<file path="src/rtl/dfii_init_sequencer_if.sv">
// Wishbone classic write-only bus between the DDR3 init sequencer and the
// DFII CSR bank.
interface dfii_init_sequencer_if;
  logic        wb_cyc;
  logic        wb_stb;
  logic        wb_we;
  logic [29:0] wb_adr;
  logic [31:0] wb_dat_w;
  logic [3:0]  wb_sel;
  logic        wb_ack;
  logic        wb_err;

  modport master (
    output wb_cyc, wb_stb, wb_we, wb_adr, wb_dat_w, wb_sel,
    input  wb_ack, wb_err
  );

  modport slave (
    input  wb_cyc, wb_stb, wb_we, wb_adr, wb_dat_w, wb_sel,
    output wb_ack, wb_err
  );
endinterface

</file>
<file path="src/rtl/dfii_init_sequencer.sv">
// DDR3 bring-up sequencer: walks a fixed 31-step table of DFII CSR writes and
// delays as a Wishbone classic master, then hands the PHY to the controller.
module dfii_init_sequencer #(
  parameter logic [31:0] CSR_BASE       = 32'h0000_9000,
  parameter logic [13:0] MR0_DLLRST     = 14'h320,
  parameter logic [13:0] MR0_VAL        = 14'h220,
  parameter logic [13:0] MR1_VAL        = 14'h006,
  parameter logic [13:0] MR2_VAL        = 14'h200,
  parameter logic [13:0] MR3_VAL        = 14'h000,
  parameter int          TDLLK_CYCLES   = 600,
  parameter int          TZQINIT_CYCLES = 600,
  parameter int          CMD_GAP        = 4,
  parameter int          ACK_TIMEOUT    = 255
) (
  input  logic                  clk,
  input  logic                  rst_n,
  input  logic                  start,
  output logic                  busy,
  output logic                  done,
  output logic                  error,
  output logic [4:0]            step,
  dfii_init_sequencer_if.master wb
);

  localparam int MAX_AB = (TDLLK_CYCLES > TZQINIT_CYCLES) ? TDLLK_CYCLES : TZQINIT_CYCLES;
  localparam int MAX_CD = (CMD_GAP > ACK_TIMEOUT) ? CMD_GAP : ACK_TIMEOUT;
  localparam int MAXC   = (MAX_AB > MAX_CD) ? MAX_AB : MAX_CD;
  localparam int CW     = $clog2(MAXC) + 1;

  localparam logic [4:0] OFF_CONTROL  = 5'h00;
  localparam logic [4:0] OFF_COMMAND  = 5'h04;
  localparam logic [4:0] OFF_STROBE   = 5'h08;
  localparam logic [4:0] OFF_ADDRESS  = 5'h0C;
  localparam logic [4:0] OFF_BADDRESS = 5'h10;
  localparam logic [4:0] LAST_STEP    = 5'd30;

  localparam logic [CW-1:0] GAP_M1 = CW'(CMD_GAP - 1);
  localparam logic [CW-1:0] TO_M1  = CW'(ACK_TIMEOUT - 1);

  typedef enum logic [2:0] {
    S_IDLE, S_ISSUE, S_WAIT_ACK, S_GAP, S_DELAY, S_DONE, S_ERROR
  } state_t;

  typedef struct packed {
    logic          is_dly;
    logic [4:0]    off;
    logic [31:0]   data;
    logic [CW-1:0] dly;
  } entry_t;

  // Steps 4..23 are five identical MRS groups: ADDRESS, BADDRESS, COMMAND, STROBE.
  function automatic entry_t step_entry(input logic [4:0] s);
    entry_t     e;
    logic [4:0] rel;
    logic [13:0] mr;
    logic [2:0] ba;
    e   = '0;
    rel = s - 5'd4;
    case (rel[4:2])
      3'd0:    begin mr = MR2_VAL;    ba = 3'd2; end
      3'd1:    begin mr = MR3_VAL;    ba = 3'd3; end
      3'd2:    begin mr = MR1_VAL;    ba = 3'd1; end
      3'd3:    begin mr = MR0_DLLRST; ba = 3'd0; end
      default: begin mr = MR0_VAL;    ba = 3'd0; end
    endcase
    if (s >= 5'd4 && s <= 5'd23) begin
      case (rel[1:0])
        2'd0:    begin e.off = OFF_ADDRESS;  e.data = {18'd0, mr}; end
        2'd1:    begin e.off = OFF_BADDRESS; e.data = {29'd0, ba}; end
        2'd2:    begin e.off = OFF_COMMAND;  e.data = 32'h0F;      end
        default: begin e.off = OFF_STROBE;   e.data = 32'h01;      end
      endcase
    end else begin
      case (s)
        5'd0:    begin e.off = OFF_ADDRESS;  e.data = 32'h000; end
        5'd1:    begin e.off = OFF_BADDRESS; e.data = 32'h000; end
        5'd2:    begin e.off = OFF_CONTROL;  e.data = 32'h00C; end
        5'd3:    begin e.off = OFF_CONTROL;  e.data = 32'h00E; end
        5'd24:   begin e.is_dly = 1'b1; e.dly = CW'(TDLLK_CYCLES); end
        5'd25:   begin e.off = OFF_ADDRESS;  e.data = 32'h400; end
        5'd26:   begin e.off = OFF_BADDRESS; e.data = 32'h000; end
        5'd27:   begin e.off = OFF_COMMAND;  e.data = 32'h003; end
        5'd28:   begin e.off = OFF_STROBE;   e.data = 32'h001; end
        5'd29:   begin e.is_dly = 1'b1; e.dly = CW'(TZQINIT_CYCLES); end
        default: begin e.off = OFF_CONTROL;  e.data = 32'h001; end
      endcase
    end
    return e;
  endfunction

  function automatic logic [29:0] word_adr(input logic [4:0] off);
    return 30'((CSR_BASE + 32'(off)) >> 2);
  endfunction

  state_t        state_q, state_d;
  logic [4:0]    step_q, step_d;
  logic [CW-1:0] cnt_q, cnt_d;
  logic          cyc_q, cyc_d;
  logic [29:0]   adr_q, adr_d;
  logic [31:0]   dat_q, dat_d;
  logic          busy_q, busy_d;
  logic          done_q, done_d;
  logic          err_q, err_d;
  logic          adv;
  entry_t        ent;

  // State and datapath registers; reset drops the bus at once.
  always_ff @(posedge clk or negedge rst_n) begin
    if (!rst_n) begin
      state_q <= S_IDLE;
      step_q  <= '0;
      cnt_q   <= '0;
      cyc_q   <= 1'b0;
      adr_q   <= '0;
      dat_q   <= '0;
      busy_q  <= 1'b0;
      done_q  <= 1'b0;
      err_q   <= 1'b0;
    end else begin
      state_q <= state_d;
      step_q  <= step_d;
      cnt_q   <= cnt_d;
      cyc_q   <= cyc_d;
      adr_q   <= adr_d;
      dat_q   <= dat_d;
      busy_q  <= busy_d;
      done_q  <= done_d;
      err_q   <= err_d;
    end
  end

  // Next-state: table walk, ack/timeout handling, gap and delay counting.
  always_comb begin
    state_d = state_q;
    step_d  = step_q;
    cnt_d   = cnt_q;
    cyc_d   = cyc_q;
    adr_d   = adr_q;
    dat_d   = dat_q;
    busy_d  = busy_q;
    done_d  = done_q;
    err_d   = err_q;
    adv     = 1'b0;
    ent     = step_entry(step_q);
    unique case (state_q)
      S_IDLE, S_DONE, S_ERROR: begin
        if (start) begin
          step_d  = '0;
          done_d  = 1'b0;
          err_d   = 1'b0;
          busy_d  = 1'b1;
          state_d = S_ISSUE;
        end
      end
      S_ISSUE: begin
        cnt_d = '0;
        if (ent.is_dly) begin
          if (ent.dly == '0) adv = 1'b1;
          else               state_d = S_DELAY;
        end else begin
          cyc_d   = 1'b1;
          adr_d   = word_adr(ent.off);
          dat_d   = ent.data;
          state_d = S_WAIT_ACK;
        end
      end
      S_WAIT_ACK: begin
        // err wins over a simultaneous ack
        if (wb.wb_err || (!wb.wb_ack && cnt_q == TO_M1)) begin
          cyc_d   = 1'b0;
          err_d   = 1'b1;
          busy_d  = 1'b0;
          state_d = S_ERROR;
        end else if (wb.wb_ack) begin
          cyc_d = 1'b0;
          if (ent.off == OFF_STROBE && CMD_GAP != 0) begin
            cnt_d   = '0;
            state_d = S_GAP;
          end else begin
            adv = 1'b1;
          end
        end else begin
          cnt_d = cnt_q + 1'b1;
        end
      end
      S_GAP: begin
        if (cnt_q == GAP_M1) adv = 1'b1;
        else                 cnt_d = cnt_q + 1'b1;
      end
      S_DELAY: begin
        if (cnt_q == ent.dly - 1'b1) adv = 1'b1;
        else                         cnt_d = cnt_q + 1'b1;
      end
      default: state_d = S_IDLE;
    endcase
    if (adv) begin
      if (step_q == LAST_STEP) begin
        busy_d  = 1'b0;
        done_d  = 1'b1;
        state_d = S_DONE;
      end else begin
        step_d  = step_q + 5'd1;
        state_d = S_ISSUE;
      end
    end
  end

  assign wb.wb_cyc   = cyc_q;
  assign wb.wb_stb   = cyc_q;
  assign wb.wb_we    = cyc_q;
  assign wb.wb_sel   = 4'hF;
  assign wb.wb_adr   = adr_q;
  assign wb.wb_dat_w = dat_q;
  assign busy        = busy_q;
  assign done        = done_q;
  assign error       = err_q;
  assign step        = step_q;

endmodule

</file>
<file path="src/flat_wrapper.sv">
// flat-port wrapper written by rule: the top's interface ports become plain ports
module dfii_init_sequencer_flat 
#(
  parameter logic [31:0] CSR_BASE       = 32'h0000_9000,
  parameter logic [13:0] MR0_DLLRST     = 14'h320,
  parameter logic [13:0] MR0_VAL        = 14'h220,
  parameter logic [13:0] MR1_VAL        = 14'h006,
  parameter logic [13:0] MR2_VAL        = 14'h200,
  parameter logic [13:0] MR3_VAL        = 14'h000,
  parameter int          TDLLK_CYCLES   = 600,
  parameter int          TZQINIT_CYCLES = 600,
  parameter int          CMD_GAP        = 4,
  parameter int          ACK_TIMEOUT    = 255
)
  (clk, rst_n, start, busy, done, error, step, wb_wb_cyc, wb_wb_stb, wb_wb_we, wb_wb_adr, wb_wb_dat_w, wb_wb_sel, wb_wb_ack, wb_wb_err);
  dfii_init_sequencer_if wb_i ();
  input  logic clk;
  input  logic rst_n;
  input  logic start;
  output logic busy;
  output logic done;
  output logic error;
  output logic [4:0] step;
  output wire logic [$bits(wb_i.wb_cyc)-1:0] wb_wb_cyc;
  output wire logic [$bits(wb_i.wb_stb)-1:0] wb_wb_stb;
  output wire logic [$bits(wb_i.wb_we)-1:0] wb_wb_we;
  output wire logic [$bits(wb_i.wb_adr)-1:0] wb_wb_adr;
  output wire logic [$bits(wb_i.wb_dat_w)-1:0] wb_wb_dat_w;
  output wire logic [$bits(wb_i.wb_sel)-1:0] wb_wb_sel;
  input wire logic [$bits(wb_i.wb_ack)-1:0] wb_wb_ack;
  input wire logic [$bits(wb_i.wb_err)-1:0] wb_wb_err;
  assign wb_wb_cyc = wb_i.wb_cyc;
  assign wb_wb_stb = wb_i.wb_stb;
  assign wb_wb_we = wb_i.wb_we;
  assign wb_wb_adr = wb_i.wb_adr;
  assign wb_wb_dat_w = wb_i.wb_dat_w;
  assign wb_wb_sel = wb_i.wb_sel;
  assign wb_i.wb_ack = wb_wb_ack;
  assign wb_i.wb_err = wb_wb_err;
  dfii_init_sequencer #(.CSR_BASE(CSR_BASE), .MR0_DLLRST(MR0_DLLRST), .MR0_VAL(MR0_VAL), .MR1_VAL(MR1_VAL), .MR2_VAL(MR2_VAL), .MR3_VAL(MR3_VAL), .TDLLK_CYCLES(TDLLK_CYCLES), .TZQINIT_CYCLES(TZQINIT_CYCLES), .CMD_GAP(CMD_GAP), .ACK_TIMEOUT(ACK_TIMEOUT)) u_core (.clk(clk), .rst_n(rst_n), .start(start), .busy(busy), .done(done), .error(error), .step(step), .wb(wb_i));
endmodule
</file>
<file path="config.mk">
export PLATFORM = ihp-sg13g2
export DESIGN_NAME = dfii_init_sequencer_flat
export DESIGN_NICKNAME = d
export VERILOG_FILES = /design/src/rtl/dfii_init_sequencer_if.sv /design/src/rtl/dfii_init_sequencer.sv /design/src/flat_wrapper.sv
export SDC_FILE = /design/constraint.sdc
export NUM_CORES = 1
export LEC_CHECK = 0
export ABC_AREA = 1
export BUFFER_PORTS_ARGS = -buffer_cell sg13g2_buf_2
export CAP_MARGIN = 10
export CORE_MARGIN = 18
export CORE_UTILIZATION = 48
export CTS_BUF_LIST = sg13g2_buf_16
export DETAILED_ROUTE_END_ITERATION = 6
export PLACE_DENSITY = 0.78
export SLEW_MARGIN = 25
export SYNTH_ARGS = -nofsm -noshare
export SYNTH_HDL_FRONTEND = slang
export SYNTH_SLANG_ARGS = --single-unit
</file>
<file path="constraint.sdc">
create_clock -name clk -period 1.2 [get_ports clk]
set_input_delay 0.24 -clock clk [delete_from_list [all_inputs] [get_ports clk]]
set_output_delay 0.24 -clock clk [all_outputs]
set_load 0.02 [all_outputs]
</file>
; ---- Word level (Yosys, flattened, before mapping)
; Cells that the tools add are included.
[classes]
add_sub_neg = 5
n_lt_le_gt_ge = 2
eq_ne = 38
muxes = 52
n_bitwise = 1
reduce_logical = 21
[op_table]
columns = op, n
row1 = 37-bit one-hot mux with 8 select lines, 1
row2 = 37-bit one-hot mux with 3 select lines, 1
row3 = 11-bit two-way mux, 5
row4 = 11-bit one-hot mux with 4 select lines, 1
row5 = 10-bit one-hot mux with 4 select lines, 1
row6 = 37-bit two-way mux, 1
row7 = 5-bit equality test (second input constant), 7
row8 = 3-bit two-way mux, 8
row9 = 1-bit two-way mux, 22
row10 = 10-bit two-way mux, 2
row11 = 5-bit two-way mux, 4
row12 = 16-bit by 5-bit adder with 17-bit output (first input constant), 1
row13 = 3-bit by 2-bit equality test with 1-bit output (second input constant), 4
row14 = 3-bit one-hot mux with 4 select lines, 1
row15 = 11-bit by 1-bit adder with 11-bit output (second input constant), 1
row16 = 11-bit equality test, 1
row17 = 11-bit by 2-bit equality test with 1-bit output (second input constant), 1
row18 = 11-bit by 8-bit equality test with 1-bit output (second input constant), 1
row19 = 11-bit zero test, 1
row20 = 10-bit by 1-bit subtractor with 11-bit output (second input constant), 1
row21 = 5-bit by 2-bit equality test with 1-bit output (second input constant), 2
row22 = 2-bit inequality test (second input constant), 5
row23 = 5-bit AND reduction, 2
row24 = 3-bit equality test (second input constant), 3
row25 = other kinds (30), 42
[totals]
ff_bits = 85
input_bits = 5

; ---- Logic depth before layout (Yosys ltp)
; Gate-level depths: netlist (run 1).
[logic_depth]
ltp_word = 12
ltp_mapped = 15
depth_no_buf = 13

; ---- Worst setup path before layout (run 1)
; No wires, ideal clock.
[synth_timing]
path_type = reg-to-reg
start = register u_core.step_q[2], in the netlist u_core.step[2]
end = register u_core.cnt_q[0]
setup_time_ns = 0.128
arrival_time_ns = 1.208
required_time_ns = 1.072
slack_ns = -0.136
stages_incl_launch_ff = 15
period_less_slack_ns = 1.336
path_cell_list = dfrbpq_1 > buf_8 > inv_1 > nand3_1 > nor2b_2 > nor2_2 > inv_1 > nor2_2 > nand2_2 > nand2_2 > nand2_2 > nor2_2 > inv_4 > buf_8 > o21ai_1
[synth_between]
elab_chain_cells = 8
[synth_lines]
columns = item, line_no
row1 = start: declaration, dfii_init_sequencer.sv:96  ; logic [4:0] step_q, step_d;
row2 = start signal: assignment, dfii_init_sequencer.sv:121  ; step_q <= step_d;
row3 = branches (longest 7 deep; another with 10-bit by 1-bit subtractor with 11-bit output), --
row4 = 5-bit AND reduction (no line) *, --
row5 = end signal: assignment, dfii_init_sequencer.sv:122  ; cnt_q <= cnt_d;
row6 = end: declaration, dfii_init_sequencer.sv:97  ; logic [CW-1:0] cnt_q, cnt_d;
; Every way passes the cells marked *.
; A chain may end at the register's enable or synchronous reset.

; ---- Worst setup path after layout (run 1)
[layout_timing]
start = register u_core.step_q[0], in the netlist u_core.step[0]
end = register u_core.state_q[0]
[layout_between]
elab_chain_cells = 11
[layout_lines]
columns = item, line_no
row1 = branches (longest 11 deep; another with 10-bit by 1-bit subtractor with 11-bit output), --
row2 = end signal: assignment, dfii_init_sequencer.sv:120  ; state_q <= state_d;
row3 = end: declaration, dfii_init_sequencer.sv:95  ; state_t state_q, state_d;
; Several ways; the timed one is not identified.

==> results.md, run 1 <==
* Core Rows at 25
* Metal2 wire length at 5.90 mm
* Initial antenna violation count at 0
* Detailed Routing Iterations Pass 1 at 4
* Fin. Hold Viols at 0
* Worst Hold Class: in -> async
* Worst Path Required at 1.24 ns
* Crit-path most repeated cell: nand3_1
* Pleak at 227 nW
* Largest stage delay on the critical path at 0.20 ns
* Detailed placer's ending HPWL at 7.91 mm
* CTS max path bufs at 2
* Slew margin rel. at 89.9%
* Initial core utilization at 48.8%
* Top delay family on crit path: simple AND/OR/NAND/NOR gates
* Pin count of the biggest net entering global routing at 9
* I/O pin cnt at 82
* Number of global-route vias before repair at 2,386
* Period utilization at 111%
* Final instance area at 6020 µm²
* Worst VDD drop at 10,500 µV
* Ys flop type: dfrbpq_1
* Die ar. at 17,400 µm²
* Minimum clock period at 1.34 ns
* Clk pin slew, worst setup/hold paths at 0.02 ns
* Status: finished with violations
* Failing checks: negative setup slack
* Leading cell types by count after synthesis: 58 x buf_1, 55 x nand2_1, 46 x inv_1
* Via count at 2,495
* Seq/Total Area, Yosys at 38.9%
* Gr usage total at 7.74%
* WL final at 9.99 mm
* Tot Pwr at 5.91 mW
* Post-synth top area share at 38.9%
* CTS Buf Count at 9
* Seq. cell area at 1720 µm²
* Setup violators final at 21
* Critical path's slowest cell: dfrbpq_2
* Pre-CTS setup slack at -0.188 ns
* Slew Limit Fails at 0
* Clock Tree Root: buf_16
* Top Layer Used: Metal4
* First-pass GRT wire length at 15.0 mm
* Vias per cell at 5.08
* Worst Path Buf+Inv at 3
* Top post-synthesis cells by area: dfrbpq_1 39%, buf_1 9.6%, nand2_1 9.1%
* Buffers on Ports at 28
* Critical path class: reg -> reg
* RSZ-0062 raised after global routing: yes
* # nets final at 491
* Detail Route Antenna Nets at 0
* Worst Clk Skew at 0.00198 ns
* Setup slack after layout at -0.138 ns
* Placed Area at 5210 µm²
* Routed WL per cell at 20.4 µm
* Horiz. Die Dim at 132 µm
* CTS sink count at 35
* Total negative slack at -2.22 ns
* Dominant cell type by area after synthesis: dfrbpq_1
* Critical path capture point type: register
* Synth Instances at 354
* WL Metal4 at 333 µm
* Share of cells above drive strength 1 at 24.8%
* GP Congestion at 0.493
* Worst-path fanout max at 6
* Yosys warns at 1
* Total grt overflow at 0
* Max-fanout violation count at 0
* Area growth, synth to finish at 36.6%
* CTS tree: built
* Inst Count DP at 460
* Non-Filler Instances at 491
* Max capacitance violation total at 0
* Measured slew at the worst slew-check pin at 0.252 ns
* R2R Setup Slk at -0.14 ns
* Fmax achieved at 748 MHz
* Worst-Skew Late Latency at 0.16 ns
* Worst EP arrival at 1.38 ns
* FF+latch count, synth at 35
* Synth Cell Area at 4410 µm²
* WL Metal3 at 3.76 mm
* Multi-input logic area at 2010 µm²
* Tap cells at 0
* Top-count cell post-synth: buf_1
* DR iter-0 viols at 161
* CTS H-tree depth at 3
* Fillers at 452
* Synth cell types at 28
* Worst-path cell chain: buf_2 > inv_4 > nor2_2 > nor2b_2 > nor2_2 > nand3_1 > nand2_2 > nand3_1 > buf_1 > nand3_1 > nand2_2 > nand2_1 > nand2_1
* Residual DRC at 0
* Die H at 132 µm
* CP Launch Type: register
* Total core area at 9030 µm²
* Average cell area after synthesis at 12.4 µm²
* # diodes at 0
* PD cells at 983 nW/µm²
[path summary, 6_finish.rpt]
| check | startpoint | end | cells past startpoint |
|---|---|---|---|
| setup / recovery | u_core.step[0] | u_core.state_q[0] | 13 |
| hold / removal | rst_n | u_core.wb.wb_adr[0] | 1 |
| setup reg to reg | u_core.step[0] | u_core.state_q[0] | 13 |
| hold reg to reg | u_core.wb.wb_dat_w[8] | u_core.wb.wb_dat_w[8] | 2 |
| max in group asynchronous | rst_n | u_core.wb.wb_dat_w[2] | 2 |
| min in group clk | u_core.wb.wb_dat_w[8] | u_core.wb.wb_dat_w[8] | 2 |
[per-layer routing]
metal   global-route usage (%)  vias up
Metal1                       -     1320
Metal2                    21.4     1109
Metal3                    11.0       66
Metal4                       0        0
Metal5                       0        -
[cell type report]
type / instances / share of cell area (%)
Sequential cell: 35 / 28.6
Clock buffer: 9 / 6.78
Inverter: 48 / 4.64
Multi-Input combinational cell: 207 / 33.5
Tie cell: 53 / 6.39
Timing Repair Buffer: 132 / 19.4
Clock inverter: 7 / 0.633
[cells by family after synthesis]
| kind of cell | count (synthesis) | share of synthesized area [%] |
|---|---|---|
| DFF | 35 | 38.9 |
| muxes | 3 | 1.24 |
| and+or+nand+nor | 150 | 28.8 |
| other | 2 | 0.330 |
| AOI/OAI and AO/OA | 50 | 11.5 |
| xor gates and xnor gates | 4 | 1.32 |
| buffers and inverters | 110 | 17.9 |
[state kept, by name, summed over array words and instances, names as in the netlist]
signal / flops
u_core.cnt_q: 11
u_core.wb.wb_dat_w: 8
u_core.step: 5
u_core.wb.wb_adr: 4
u_core.state_q: 3
u_core.busy: 1
u_core.done: 1
u_core.error: 1
u_core.wb.wb_cyc: 1
[layout by cell type, fill, tap and decap left out, drive strengths merged]
cell type	instances
nor3	7
nor2b	4
inv	55
a22oi	6
nand2b	3
nand4	6
a21o	3
xnor2	4
mux2	3
buf	141
dfrbpq	35
o21ai	15
nor2	41
tielo	49
nand3b	1
a21oi	25
tiehi	4
a221oi	1
nand3	20
nand2	65
nor4	3
[per-stage QoR]
stage	utilization, %	hold WS (ns)
after floorplan	-	0.276
after detailed placement	57.7	0.288
after global routing	66.7	0.295
after CTS	64.2	0.294
after global placement	57.7	0.277
final	66.7	0.286
[where the power goes]
group          internal [mW]  switching (mW)  total, mW
registers               1.91          0.0988       2.01
logic                   1.04            1.33       2.37
clock network           1.10           0.429       1.53
total                   4.06            1.86       5.91
[worst reg2reg max path, delay by kind of cell, from the launching register on]
family | cells | stage delay (ns)
AND/OR/NAND/NOR | 10 | 0.77
buffers and inverters | 3 | 0.23
flip-flops | 1 | 0.20
[what timing repair did]
action / in CTS / in global routing
endpoints found under the setup margin: 29 / 29
pin swaps: 7 / 11
hold buffers: 0 / 0
setup buffers: 5 / 13
resized for setup: 24 / 22
No activity file was read; power rests on OpenSTA's default activity.
==> run 2, diff against run 1 <==
--- a/config.mk
+++ b/config.mk
@@ -5,15 +5,15 @@
 export SDC_FILE = /design/constraint.sdc
 export NUM_CORES = 1
 export LEC_CHECK = 0
-export ABC_AREA = 1
 export BUFFER_PORTS_ARGS = -buffer_cell sg13g2_buf_2
 export CAP_MARGIN = 10
 export CORE_MARGIN = 18
-export CORE_UTILIZATION = 48
+export CORE_UTILIZATION = 49
 export CTS_BUF_LIST = sg13g2_buf_16
 export DETAILED_ROUTE_END_ITERATION = 6
 export PLACE_DENSITY = 0.78
-export SLEW_MARGIN = 25
+export SLEW_MARGIN = 15
 export SYNTH_ARGS = -nofsm -noshare
 export SYNTH_HDL_FRONTEND = slang
 export SYNTH_SLANG_ARGS = --single-unit
+export TNS_END_PERCENT = 50
==> run 2 against run 1 <==
The flow still finishes with violations (negative setup slack); final area grew 1.3%; non-clock buffer count decreased by 9; register-to-register slack better by 0.08 ns; via count increased by 3.1%; clock skew is 0.0017 ns higher; critical endpoint is now u_core.cnt_q[0].
==> results.md, run 2 <==
* Status: finished with violations
* Failing checks: negative setup slack
* Buffers on Ports at 28
* Detailed placer's ending HPWL at 8.11 mm
* Gr usage total at 8.11%
* Via count at 2,573
* Largest register FFs at 11
* Period utilization at 105%
* Worst-Skew Late Latency at 0.16 ns
* Slew margin rel. at 89.1%
* Number of global-route vias before repair at 2,545
* Critical path's slowest cell: mux2_1
* Average cell area after synthesis at 13.4 µm²
* Largest stage delay on the critical path at 0.21 ns
* I/O pin cnt at 82
* Fillers at 479
* PD cells at 910 nW/µm²
* Initial antenna violation count at 0
* Total grt overflow at 0
* Post-cts hold buffer count at 0
* Synth cell types at 37
* Vias per cell at 5.59
* Measured slew at the worst slew-check pin at 0.273 ns
* Die ar. at 17,900 µm²
* Final instance area at 6100 µm²
* Total negative slack at -0.730 ns
* Max capacitance violation total at 0
* Hold slack final at 0.280 ns
* Worst-path cell chain: xor2_1 > nor3_2 > mux2_1 > a21oi_2 > nand2_2 > buf_2 > o21ai_1
* Clock Tree Root: buf_16
* Top post-synthesis cells by area: dfrbpq_1 37%, buf_1 10%, o21ai_1 8.5%
* Worst Clk Skew at 0.00369 ns
* DR iter-0 viols at 179
* Worst VDD drop at 7100 µV
* Setup violators final at 19
* CTS max path bufs at 2
* Fin. Hold Viols at 0
* Ys flop type: dfrbpq_1
* CTS tree: built
* Commonest non-fill, non-tap cell in the layout: buf_1
* Core Rows at 25
* Routed WL per cell at 22.8 µm
* Die H at 134 µm
* Final cell utilization of the core at 66.2%
* Initial core utilization at 50.8%
* Post-synth top area share at 36.7%
* Critical path class: reg -> reg
* Detailed Routing Iterations Pass 1 at 4
* Pre-CTS setup slack at -0.103 ns
* Slew Limit Fails at 0
* Minimum clock period at 1.26 ns
* Worst Path Required at 1.23 ns
* Horiz. Die Dim at 134 µm
* Sequential share of power at 35.5%
* First-pass GRT wire length at 16.3 mm
* Worst Hold Class: in -> async
* Non-Filler Instances at 460
* NetSw at 1.63 mW
* Most frequent cells in the layout: 59 x buf_1, 49 x tielo, 49 x buf_2
* Worst EP arrival at 1.29 ns
* CTS Buf Count at 9
* Reg with most FFs: u_core.cnt_q
* Total core area at 9210 µm²
* CTS H-tree depth at 3
* Pin count of the biggest net entering global routing at 9
* Logic pwr share at 36.7%
* Pleak at 234 nW
* Leading cell types by count after synthesis: 66 x buf_1, 44 x o21ai_1, 35 x dfrbpq_1
* Clk pin slew, worst setup/hold paths at 0.02 ns
* Max-fanout violation count at 0
* Clock Power Share at 27.8%
* Fmax achieved at 794 MHz
* Yosys warns at 1
* Placed Area at 5340 µm²
* GP Congestion at 0.575
* RSZ-0062 raised after global routing: yes
* Top delay family on crit path: compound AO/OA/AOI/OAI gates
* Seq/Total Area, Yosys at 36.7%
* Internal at 3.92 mW
* # diodes at 0
* Share of cells above drive strength 1 at 21.7%
* Critical path capture point type: register
* Synth Cell Area at 4680 µm²
* Inst Count DP at 429
* Tap cells at 0
* Net Sw Frac at 29.4%
* CTS sink count at 35
* Worst Path Buf+Inv at 1
* Tot Pwr at 5.55 mW
* Worst-path fanout max at 7
* CP Launch Type: register
* Multi-input logic area at 2300 µm²
* Setup slack after layout at -0.0598 ns
* Area growth, synth to finish at 30.4%
* Detail Route Antenna Nets at 0
* Residual DRC at 0
* Top-count cell post-synth: buf_1
* FF+latch count, synth at 35
* Dominant cell type by area after synthesis: dfrbpq_1
* Synth Instances at 348
* # nets final at 460
* WL final at 10.5 mm
* Seq. cell area at 1730 µm²
## run 2: area by class of cell
type	count	area share (%)
Multi-Input combinational cell	223	37.7
Sequential cell	35	28.4
Timing Repair Buffer	123	19.4
Clock buffer	9	6.69
Tie cell	53	6.31
Inverter	10	0.922
Clock inverter	7	0.625
## run 2: worst reg2reg max path, delay by kind of cell, from the launching register on
family | cells | stage delay [ns]
buffers and inverters | 1 | 0.10
AND/OR/NAND/NOR | 2 | 0.22
AO/OA/AOI/OAI | 2 | 0.28
multiplexers | 1 | 0.21
XOR/XNOR | 1 | 0.11
flip-flops | 1 | 0.19
## run 2: power by group through the flow
stage | logic [mW] | registers (mW) | clock network (mW)
CTS | 1.94 | 1.96 | 1.55
detailed placement | 1.84 | 1.97 | 0
global placement | 1.80 | 1.97 | 0
floorplan | 1.21 | 2.03 | 0
finish | 2.04 | 1.97 | 1.54
global route | 2.23 | 1.99 | 1.60
## run 2: per-layer routing
layer | share of wire [%] | wire length [µm] | GRT usage, % | vias up
Metal3 | 45 | 4730 | 12.6 | 73
Metal1 | - | - | - | 1343
Metal2 | 51 | 5310 | 20.8 | 1157
Metal4 | 4.3 | 447 | 0.106 | 0
Metal5 | 0 | 0 | 0 | -
## run 2: timing repair
item / CTS / global route
endpoints found under the setup margin: 20 / 30
hold endpoints to repair: 0 / 0
setup buffers: 9 / 6
pin swaps: 13 / 31
resized for setup: 9 / 34
## run 2: cell families (layout without fill, tap and decap cells)
group | count (synthesis) | count (layout) | synth area share, %
compound gates | 83 | 83 | 17.4
xor+xnor | 5 | 5 | 1.55
buf+inv | 88 | 149 | 15.2
flops | 35 | 35 | 36.7
mux | 7 | 7 | 2.72
other cells | 2 | 53 | 0.310
simple gates | 128 | 128 | 26.1
## run 2: final timing paths
check | start | endpoint | slack (ns) | cells past startpoint
worst min-delay path | rst_n | u_core.cnt_q[6] | 0.28 | 1
min in group clk | u_core.wb.wb_dat_w[8] | u_core.wb.wb_dat_w[8] | 0.28 | 2
worst max register to register | u_core.step[2] | u_core.cnt_q[0] | -0.06 | 7
max in group asynchronous | rst_n | u_core.step[2] | 0.57 | 3
worst max-delay path | u_core.step[2] | u_core.cnt_q[0] | -0.06 | 7
worst min register to register | u_core.wb.wb_dat_w[8] | u_core.wb.wb_dat_w[8] | 0.28 | 2
==> run 3, diff against run 2 <==
--- a/config.mk
+++ b/config.mk
@@ -5,13 +5,14 @@
 export SDC_FILE = /design/constraint.sdc
 export NUM_CORES = 1
 export LEC_CHECK = 0
-export BUFFER_PORTS_ARGS = -buffer_cell sg13g2_buf_2
 export CAP_MARGIN = 10
 export CORE_MARGIN = 18
-export CORE_UTILIZATION = 49
+export CORE_UTILIZATION = 50
 export CTS_BUF_LIST = sg13g2_buf_16
 export DETAILED_ROUTE_END_ITERATION = 6
-export PLACE_DENSITY = 0.78
+export DONT_BUFFER_PORTS = 1
+export PLACE_DENSITY = 0.69
+export SETUP_SLACK_MARGIN = 0.4
 export SLEW_MARGIN = 15
 export SYNTH_ARGS = -nofsm -noshare
 export SYNTH_HDL_FRONTEND = slang
==> run 3 against run 2 <==
The flow still finishes with violations (negative setup slack); critical path type unchanged; largest power group is now registers; worst setup slack worse by 0.00051 ns; register-to-register slack barely moved; global-route usage grew 0.21 points; core utilization shrank 2.1 points.
==> results.md, run 3 (same netlist as run 2, synthesis figures left out) <==
* Gr usage total at 8.33%
* Buffers on Ports at 0
* WL Metal3 at 4.77 mm
* Slew Limit Fails at 0
* CP Launch Type: register
* Worst Hold Class: in -> async
* GP Congestion at 0.542
* Fillers at 468
* Fmax achieved at 793 MHz
* I/O pin cnt at 82
* Routed WL per cell at 24.3 µm
* # nets final at 430
* CTS Buf Count at 9
* Max capacitance violation total at 0
* Measured slew at the worst slew-check pin at 0.275 ns
* Clock Tree Root: buf_16
* First-pass GRT wire length at 16.1 mm
* Multi-input logic area at 2320 µm²
* Worst-path cell chain: or2_1 > nor4_1 > and4_1 > a21oi_2 > buf_1 > a221oi_1 > nand2b_1
* Minimum clock period at 1.26 ns
* CTS tree: built
* Failing checks: negative setup slack
* Slew margin rel. at 89.0%
* Fin. Hold Viols at 0
* Via count at 2,513
* PD cells at 927 nW/µm²
* Commonest non-fill, non-tap cell in the layout: buf_1
* Metal2 wire length at 5.14 mm
* Status: finished with violations
* Period utilization at 105%
* Setup slack after layout at -0.0603 ns
* Tap cells at 0
* # diodes at 0
* Hold slack final at 0.180 ns
* Critical path's slowest cell: and4_1
* Largest register FFs at 11
* Pin count of the biggest net entering global routing at 36
* Initial antenna violation count at 0
* CTS sink count at 35
* Worst Path Required at 1.24 ns
* Detailed placer's ending HPWL at 7.49 mm
* Total negative slack at -0.861 ns
* Pre-CTS setup slack at -0.0953 ns
* WL Metal4 at 469 µm
* Detail Route Antenna Nets at 0
* Pleak at 244 nW
* Total core area at 9120 µm²
* Top delay family on crit path: simple AND/OR/NAND/NOR gates
* CTS max path bufs at 2
* DR iter-0 viols at 225
* Most frequent cells in the layout: 59 x buf_1, 49 x tielo, 44 x o21ai_1
* Post-cts hold buffer count at 0
* Critical path class: reg -> reg
* Horiz. Die Dim at 133 µm
* Residual DRC at 0
* Worst VDD drop at 14,200 µV
* Largest stage delay on the critical path at 0.24 ns
* Worst Clk Skew at 0.00184 ns
* Share of cells above drive strength 1 at 17.1%
* Vias per cell at 5.87
* Worst Path Buf+Inv at 1
* Worst EP arrival at 1.30 ns
* Critical path capture point type: register
* Max-fanout violation count at 0
* Reg with most FFs: u_core.cnt_q
* RSZ-0062 raised after global routing: yes
* Core Rows at 25
* Setup violators final at 18
* Area growth, synth to finish at 25.0%
* CTS H-tree depth at 3
* WL final at 10.4 mm
* Initial core utilization at 51.3%
* Die H at 133 µm
* Worst-Skew Late Latency at 0.16 ns
* Die ar. at 17,600 µm²
* Clk pin slew, worst setup/hold paths at 0.02 ns
* Number of global-route vias before repair at 2,487
* Worst-path fanout max at 6
* Total grt overflow at 0
* Detailed Routing Iterations Pass 1 at 4
* Seq. cell area at 1730 µm²
==> run 3: report_power, final <==
group / switching (mW) / internal [mW] / total [mW]
Combinational: 0.958 / 0.880 / 1.84
Clock: 0.428 / 1.10 / 1.53
Sequential: 0.183 / 1.87 / 2.05
==> run 3: per-stage QoR <==
| step | utilization (%) | instances | cell area (µm²) | power [mW] |
|---|---|---|---|---|
| final | 64.1 | 428 | 5850 | 5.42 |
| after global routing | 64.1 | 428 | 5850 | 5.71 |
| after CTS | 63.2 | 424 | 5760 | 5.37 |
| after detailed placement | 55.0 | 396 | 5010 | 3.62 |
| after global placement | 55.0 | 396 | 5010 | 3.59 |
| after floorplan | - | 399 | 5070 | 3.23 |
==> run 3: worst paths after layout <==
path / startpoint / to / slack (ns) / cells after the start
setup / recovery: u_core.cnt_q[8] / u_core.state_q[2] / -0.06 / 7
min in group clk: wb_wb_ack / u_core.wb.wb_cyc / 0.22 / 2
hold reg to reg: u_core.wb.wb_adr[0] / u_core.wb.wb_adr[0] / 0.34 / 2
max in group asynchronous: rst_n / u_core.cnt_q[2] / 0.99 / 0
hold / removal: rst_n / u_core.wb.wb_cyc / 0.18 / 0
setup reg to reg: u_core.cnt_q[8] / u_core.state_q[2] / -0.06 / 7
==> run 3: area by class of cell <==
class / count / share of cell area [%]
flip-flops and latches: 35 / 29.5
repair buffers: 93 / 15.9
clock buffers: 9 / 6.98
inverters: 10 / 0.931
tie cells: 53 / 6.58
clock inverters: 5 / 0.465
multi-input cells: 223 / 39.6
==> run 3: worst reg2reg max path, stage delays in order (launching register included) <==
cell	delay (ns)
dfrbpq_1	0.17
or2_1	0.12
nor4_1	0.20
and4_1	0.24
a21oi_2	0.09
buf_1	0.11
a221oi_1	0.14
nand2b_1	0.07
==> run 3: timing repair <==
item,CTS,global route
gates resized for setup,37,16
setup endpoints to repair,40,40
pin swaps,15,31
setup buffers,14,4
==> run 3: metal layers <==
metal / global-route usage, % / share of wire [%]
Metal5: 0 / 0.019
Metal4: 0.430 / 4.5
Metal3: 13.3 / 46
Metal2: 20.5 / 49
